<file path="config.mk">
export PLATFORM = asap7
export DESIGN_NAME = program_memory_fetch_flat
export DESIGN_NICKNAME = d
export VERILOG_FILES = /design/src/rtl/program_memory_fetch_if.sv /design/src/rtl/program_memory_fetch.sv /design/src/flat_wrapper.sv
export SDC_FILE = /design/constraint.sdc
export NUM_CORES = 2
export LEC_CHECK = 0
export ABC_CLOCK_PERIOD_IN_PS = 520
export BUFFER_PORTS_ARGS = -buffer_cell BUFx2_ASAP7_75t_R
export CORE_MARGIN = 1
export CORE_UTILIZATION = 35
export CORNER = TC
export CTS_BUF_LIST = BUFx8_ASAP7_75t_R
export DETAILED_ROUTE_END_ITERATION = 16
export MAX_ROUTING_LAYER = M5
export PLACE_DENSITY_LB_ADDON = 0.15
export SLEW_MARGIN = 10
export SYNTH_ARGS = -nofsm -noshare
export SYNTH_HDL_FRONTEND = slang
export SYNTH_SLANG_ARGS = --single-unit
export TNS_END_PERCENT = 100
</file>
<file path="constraint.sdc">
# times in ps, capacitances in fF
create_clock -name clk -period 520 [get_ports clk]
set_input_delay 104 -clock clk [delete_from_list [all_inputs] [get_ports clk]]
set_output_delay 104 -clock clk [all_outputs]
set_load 3 [all_outputs]
</file>
<file path="src/rtl/program_memory_fetch_if.sv">
// Program-load write port: valid/ready handshake carrying address and data.
// The master drives a write; the slave accepts it when ready is high.
interface program_memory_fetch_if;
    logic       valid;
    logic       ready;
    logic [7:0] addr;
    logic [7:0] data;

    modport master (output valid, addr, data, input ready);
    modport slave  (input valid, addr, data, output ready);
endinterface

</file>
<file path="src/rtl/program_memory_fetch.sv">
// Program memory, load port and instruction fetch/decode for the sequencer.
// Holds the sequencer in sync_reset until a program has been loaded.
module program_memory_fetch #(
    parameter int         MEM_DEPTH = 256,
    parameter logic [7:0] NOP_WORD  = 8'h80
) (
    input  logic                         clk,
    input  logic                         reset_n,
    input  logic [7:0]                   pm_addr,
    input  logic                         load_done,
    input  logic                         load_req,
    program_memory_fetch_if.slave        load,
    output logic                         sync_reset,
    output logic [7:0]                   ir,
    output logic                         jmp,
    output logic                         jmp_nz,
    output logic [3:0]                   jmp_addr,
    output logic                         NOPC8,
    output logic                         NOPCF,
    output logic                         NOPD8,
    output logic                         NOPDF,
    output logic [7:0]                   load_count,
    output logic [7:0]                   load_sum
);

    typedef enum logic {LOAD, RUN} state_t;

    state_t     state;
    state_t     state_nxt;
    logic       wr_en;
    logic       clr;
    logic [7:0] mem [MEM_DEPTH];

    always_ff @(posedge clk or negedge reset_n) begin
        if (!reset_n) state <= LOAD;
        else          state <= state_nxt;
    end

    // A pending write always wins over load_done.
    always_comb begin
        state_nxt  = state;
        load.ready = 1'b0;
        sync_reset = 1'b1;
        wr_en      = 1'b0;
        clr        = 1'b0;
        unique case (state)
            LOAD: begin
                load.ready = 1'b1;
                wr_en      = load.valid;
                if (load_done && !load.valid) state_nxt = RUN;
            end
            RUN: begin
                sync_reset = 1'b0;
                if (load_req) begin
                    state_nxt = LOAD;
                    clr       = 1'b1;
                end
            end
            default: state_nxt = LOAD;
        endcase
    end

    always_ff @(posedge clk) begin
        if (wr_en) mem[load.addr] <= load.data;
    end

    always_ff @(posedge clk or negedge reset_n) begin
        if (!reset_n)
            ir <= NOP_WORD;
        else if (state_nxt == RUN)
            ir <= mem[pm_addr];
        else
            ir <= NOP_WORD;
    end

    always_ff @(posedge clk or negedge reset_n) begin
        if (!reset_n) begin
            load_count <= 8'd0;
            load_sum   <= 8'd0;
        end else if (clr) begin
            load_count <= 8'd0;
            load_sum   <= 8'd0;
        end else if (wr_en) begin
            if (load_count != 8'hFF) load_count <= load_count + 8'd1;
            load_sum <= load_sum + load.data;
        end
    end

    assign jmp      = (ir[7:4] == 4'hE);
    assign jmp_nz   = (ir[7:4] == 4'hF);
    assign jmp_addr = ir[3:0];
    assign NOPC8    = (ir == 8'hC8);
    assign NOPCF    = (ir == 8'hCF);
    assign NOPD8    = (ir == 8'hD8);
    assign NOPDF    = (ir == 8'hDF);

endmodule

</file>
<file path="src/flat_wrapper.sv">
// flat-port wrapper written by rule: the top's interface ports become plain ports
module program_memory_fetch_flat 
#(
    parameter int         MEM_DEPTH = 256,
    parameter logic [7:0] NOP_WORD  = 8'h80
)
  (clk, reset_n, pm_addr, load_done, load_req, sync_reset, ir, jmp, jmp_nz, jmp_addr, NOPC8, NOPCF, NOPD8, NOPDF, load_count, load_sum, load_valid, load_addr, load_data, load_ready);
  program_memory_fetch_if load_i ();
  input  logic clk;
  input  logic reset_n;
  input  logic [7:0] pm_addr;
  input  logic load_done;
  input  logic load_req;
  output logic sync_reset;
  output logic [7:0] ir;
  output logic jmp;
  output logic jmp_nz;
  output logic [3:0] jmp_addr;
  output logic NOPC8;
  output logic NOPCF;
  output logic NOPD8;
  output logic NOPDF;
  output logic [7:0] load_count;
  output logic [7:0] load_sum;
  input wire logic [$bits(load_i.valid)-1:0] load_valid;
  input wire logic [$bits(load_i.addr)-1:0] load_addr;
  input wire logic [$bits(load_i.data)-1:0] load_data;
  output wire logic [$bits(load_i.ready)-1:0] load_ready;
  assign load_i.valid = load_valid;
  assign load_i.addr = load_addr;
  assign load_i.data = load_data;
  assign load_ready = load_i.ready;
  program_memory_fetch #(.MEM_DEPTH(MEM_DEPTH), .NOP_WORD(NOP_WORD)) u_core (.clk(clk), .reset_n(reset_n), .pm_addr(pm_addr), .load_done(load_done), .load_req(load_req), .load(load_i), .sync_reset(sync_reset), .ir(ir), .jmp(jmp), .jmp_nz(jmp_nz), .jmp_addr(jmp_addr), .NOPC8(NOPC8), .NOPCF(NOPCF), .NOPD8(NOPD8), .NOPDF(NOPDF), .load_count(load_count), .load_sum(load_sum));
endmodule
</file>
# [Word level (Yosys, flattened, before mapping)]
# Memories as Yosys holds them, arrays and structs flattened.
# Index checks and enable logic that the tools add are counted.
[word_totals] register_bits=25 ram_bits=2048 input_bits=29 out_inout_bits=36 elab_cells=35 memories=1
[mem_list] memory="u_core.mem" depth=256 width=8 rd=1 rd_clocked_by_memory_dff=0 wr=1 line="program_memory_fetch.sv:32" source="logic [7:0] mem [MEM_DEPTH];"
[classes] addsub=2 n_eq_ne=7 muxes=15 n_bitwise=1 reduce_logical=5
[ops] op="8-bit two-way mux" count=6
[ops] op="8-bit equality test (second input constant)" count=4
[ops] op="8-bit by 1-bit adder with 8-bit output (second input constant)" count=1
[ops] op="8-bit adder" count=1
[ops] op="4-bit equality test (second input constant)" count=2
[ops] op="1-bit two-way mux" count=8
[ops] op="8-bit inequality test (second input constant)" count=1
[ops] op="2-bit nonzero test" count=2
[ops] op="1-bit case mux with 2 select lines" count=1
[ops] op="2-bit AND reduction" count=1
[ops] op="1-bit logical AND" count=1
[ops] op="1-bit zero test" count=1
[ops] op="1-bit inverter" count=1

# [Logic depth before layout (Yosys ltp)]
[logic_depth] ltp_word=5 depth_mapped=14 ltp_nobuf=12

# [Worst setup path after synthesis]
# OpenSTA, ideal clock, no wires.
[synth_timing] kind="input to register" from="in load_data[0]" to="reg u_core.load_sum[7]" setup_time_ps=18.9 arrival_time_ps=480.4 required_ps=501.1 setup_slack_ps=20.7 stages=14 path_buffers=3 cell_sequence="BUFx2 -> BUFx2 -> BUFx2 -> NAND2x1 -> FAx1 -> FAx1 -> INVx1 -> MAJx2 -> MAJx2 -> MAJx2 -> MAJx2 -> XNOR2x2 -> AO21x1 -> OA21x2"
[synth_between] elab_chain_cells=3
[synth_lines] element="from (decl)" line="flat_wrapper.sv:27" source="input wire logic [$bits(load_i.data)-1:0] load_data;"
[synth_lines] element="8-bit adder" line="program_memory_fetch.sv:85" source="load_sum <= load_sum + load.data;"
[synth_lines] element="8-bit two-way mux" line="program_memory_fetch.sv:83" source="end else if (wr_en) begin"
[synth_lines] element="8-bit two-way mux" line="program_memory_fetch.sv:80" source="end else if (clr) begin"
[synth_lines] element="to (signal assigned)" line="program_memory_fetch.sv:85"
[synth_lines] element="to (decl)" line="program_memory_fetch.sv:23" source="output logic [7:0] load_sum"
# No other way between the ends. The select of a mux whose other input is x is not followed.
# A chain may end at the register's enable or synchronous reset.

# [Worst setup path after layout]
[layout_timing] from="reg u_core.ir[5]" to="out NOPD8"
[layout_between] elab_chain_cells=1
[layout_lines] element="from (decl)" line="program_memory_fetch.sv:14" source="output logic [7:0] ir,"
[layout_lines] element="from (signal assigned)" line="program_memory_fetch.sv:71" source="ir <= mem[pm_addr];"
[layout_lines] element="8-bit equality test" line="program_memory_fetch.sv:94" source="assign NOPD8 = (ir == 8'hD8);"
[layout_lines] element="to (decl)" line="flat_wrapper.sv:21" source="output logic NOPD8;"
# No other way between the ends.

==> flow_metrics.env <==
export IMPL_clkSlewWorstSetupHoldPaths_ps=15
export IMPL_slew_viol_final=0
export IMPL_die_area_mm2=0.00425
export IMPL_layout_min_cycle_time_ps=467
export IMPL_cts_buffers=270
export IMPL_synthTopCellsByArea="DFFHQNx1 43%, AO21x1 14%, NOR2x1 12%"
export IMPL_crit_type="flip-flop to primary output"
export IMPL_setup_ws_ps=52.8
export IMPL_fin_cells=11500
export IMPL_clock_root_buffer="BUFx8"
export IMPL_cp_arrival_ps=363
export IMPL_yosys_warnings=1
export IMPL_ios=65
export IMPL_startpoint_type="flip-flop"
export IMPL_std_cell_rows=233
export IMPL_synthXorXnorAreaFrac_pct=0.0688
export IMPL_intPower_uw=8170
export IMPL_wl_per_cell_um=3.52
export IMPL_skew_ps=9.18
export IMPL_layout_area_overhead_vs_synth_pct=4.51
export IMPL_finalNetCount=10700
export IMPL_dp_cells=11000
export IMPL_drv_cap=0
export IMPL_worst_path_max_fanout=3
export IMPL_synth_top_area_share_pct=42.7
export IMPL_synth_compound_area_share_pct=26.0
export IMPL_place_congestion=0.640
export IMPL_n_antenna_cell=0
export IMPL_ant_nets=0
export IMPL_postSynthCellCount=10900
export IMPL_grt_overflow_total=0
export IMPL_synthTopCellsByCount="2215 x AO21x1, 2048 x DFFHQNx1, 1960 x NOR2x1"
export IMPL_hold_viol=0
export IMPL_status="finished, final reports clean"
export IMPL_drive_gt1_share_pct=23.0
export IMPL_grt_pass1_wl_um=56500
export IMPL_synth_seq_cells=2073
export IMPL_ctsHoldBuffers=14
export IMPL_hold_path_class="primary input to flip-flop"
export IMPL_drtPass1Iterations=6
export IMPL_combPwrFrac_pct=13.8
export IMPL_routed_wl_um=40500
export IMPL_finalPower_uw=10900
export IMPL_setup_viol=0
export IMPL_io_buffers=64
export IMPL_leakagePower_uw=1.33
export IMPL_fillers=18400
export IMPL_post_route_period_util_pct=89.9
export IMPL_switchingPower_uw=2760
export IMPL_post_route_drc_count=0
export IMPL_grt_pass1_vias=83000
export IMPL_p_sw_share_pct=25.3
export IMPL_synthesis_area_mm2=0.00140
export IMPL_vias=97500
export IMPL_clk_latency_ps=132
export IMPL_yosysMostFrequentCell="AO21x1"
export IMPL_synthAdderAreaFrac_pct=0.119
export IMPL_end_kind="primary output"
export IMPL_synth_top_cell_by_area="DFFHQNx1"
export IMPL_cts_setup_buffers=0
export IMPL_irDropWorstVdd_mv=2.72
export IMPL_tightest_slew_ps=270
export IMPL_seqPwrFrac_pct=50.3
export IMPL_synth_simple_area_share_pct=23.5
export IMPL_cts_tree="done"
export IMPL_avgSynthCellArea_um2=0.129
export IMPL_dp_hpwl_um=25700
export IMPL_worstPathRequired_ps=416
export IMPL_cts_htree_levels=5
export IMPL_pre_cts_ws_ps=-30.4
export IMPL_core_mm2=0.00397
export IMPL_ys_async_sr_fraction_pct=1.21
export IMPL_numClockSinks=2073
export IMPL_synth_distinct_cells=42
export IMPL_drt_iter0_drc=2180
export IMPL_grtUsageTotal_pct=14.2
export IMPL_fp_dieW_um=65.2
export IMPL_relSlewSlack_pct=15.7
export IMPL_yosysSeqAreaShare_pct=43.4
export IMPL_synth_main_ff_cell="DFFHQNx1"
export IMPL_grt_max_degree=99
export IMPL_cts_buffer_depth=4
export IMPL_cts_resized_gates=0
export IMPL_p_per_area_mw_per_mm2=7480
export IMPL_fp_dieH_um=65.2
export IMPL_synth_comb_area_leader="compound AO/OA/AOI/OAI gates"
export IMPL_power_frac_clock_pct=36.0
export IMPL_timing_fmax_ghz=2.14
export IMPL_rsz0062_at_grt="no"
export IMPL_routed_via_density=8.47
export IMPL_initial_core_util_pct=35.2
-- flip-flops by register name, indices dropped and copies added (netlist names) --
register and flops:
u_core.mem 2048, u_core.state 1, u_core.load_count 8, u_core.ir 8
u_core.load_sum 8
-- cell families after synthesis --
kind of cell	Yosys count
buffers and inverters	1493
AO/OA/AOI/OAI	3546
flip-flops	2073
XOR/XNOR	6
other	1
adder cells (fa/ha/maj)	11
AND/OR/NAND/NOR	3722
-- worst max-delay path, stage by stage (launching register included) --
cell and delay (ps):
DFFASRHQNx1 80, INVx1 21, OR3x1 37, NOR2x1 18, AND5x1 45, BUFx2 26
-- power by group through the flow --
stage / Sequential (uW) / Combinational (uW) / Clock, uW
after floorplan: 5610 / 1230 / 0
after global placement: 5640 / 1490 / 0
after detailed placement: 5640 / 1490 / 0
after CTS: 5500 / 1500 / 3970
after global routing: 5510 / 1570 / 4150
final: 5500 / 1500 / 3930
-- worst paths after layout --
kind | startpoint | to | slack (ps) | cells after the start
max | u_core.ir[5] | NOPD8 | 53 | 5
max in group asynchronous | reset_n | u_core.ir[3] | 422 | 5
min | load_data[0] | u_core.mem[208][0] | 27 | 3
min reg2reg | u_core.mem[1][5] | u_core.mem[1][5] | 53 | 1
min in group asynchronous | reset_n | u_core.ir[7] | 34 | 5
max reg2reg | u_core.state | u_core.mem[163][1] | 79 | 6
-- cell type report --
class	instances	area (um2)	area share, %
Timing Repair Buffer	508	55.2	3.78
Multi-Input combinational cell	7285	694	47.5
Tie cell	25	1.09	0.0748
Inverter	471	20.9	1.43
Tap cell	701	20.4	1.40
Sequential cell	2073	607	41.5
Clock buffer	327	57.2	3.91
Clock inverter	122	5.88	0.402
-- cell usage in the layout, fill, tap and decap left out, types with 4 or more instances in the layout --
cell	Yosys	routed
OR2x2	307	307
NOR2x1	1960	1960
AND4x1	12	12
INVx1	468	568
TIEHIx1	1	25
INVx2	2	9
BUFx3	79	282
NAND2x1	757	757
AOI21x1	20	20
OR3x1	25	25
AND5x1	4	4
AND2x2	381	381
DFFHQNx1	2048	2048
OA211x2	651	651
INVx3	1	8
OA22x2	4	4
AOI211x1	204	204
INVx4	0	5
OA21x2	168	168
OA221x2	5	5
BUFx8	0	337
BUFx10	0	22
OAI21x1	115	115
OR5x1	6	6
MAJx2	8	8
XNOR2x2	6	6
DFFASRHQNx1	25	25
BUFx2	925	66
OA33x2	58	58
OAI22x1	4	4
AO221x1	35	35
AND3x1	141	141
AO33x2	33	33
AO21x1	2215	2215
OR4x1	128	128
AO32x1	27	27
BUFx6f	7	123
-- stage by stage --
stage / setup TNS, ps / hold WS, ps / utilization (%) / instance area, um2
CTS: 0 / 0.573 / 36.8 / 1460
floorplan: 0 / 50.6 / - / 1400
finish: 0 / 26.8 / 36.8 / 1460
global route: 0 / 7.59 / 36.8 / 1460
global placement: -161 / 51.8 / 35.2 / 1400
detailed placement: -166 / 52.7 / 35.2 / 1400
-- layer usage --
layer / GRT usage (%) / vias to the layer above / wire length [um]
M1: - / 36100 / -
M2: 27.9 / 56100 / 17600
M3: 22.1 / 4778 / 19200
M4: 1.93 / 493 / 3040
M5: 1.19 / 0 / 593
M6: - / 0 / 0
M7: - / - / 0
Note: power is estimated with default switching activity, not from simulation.
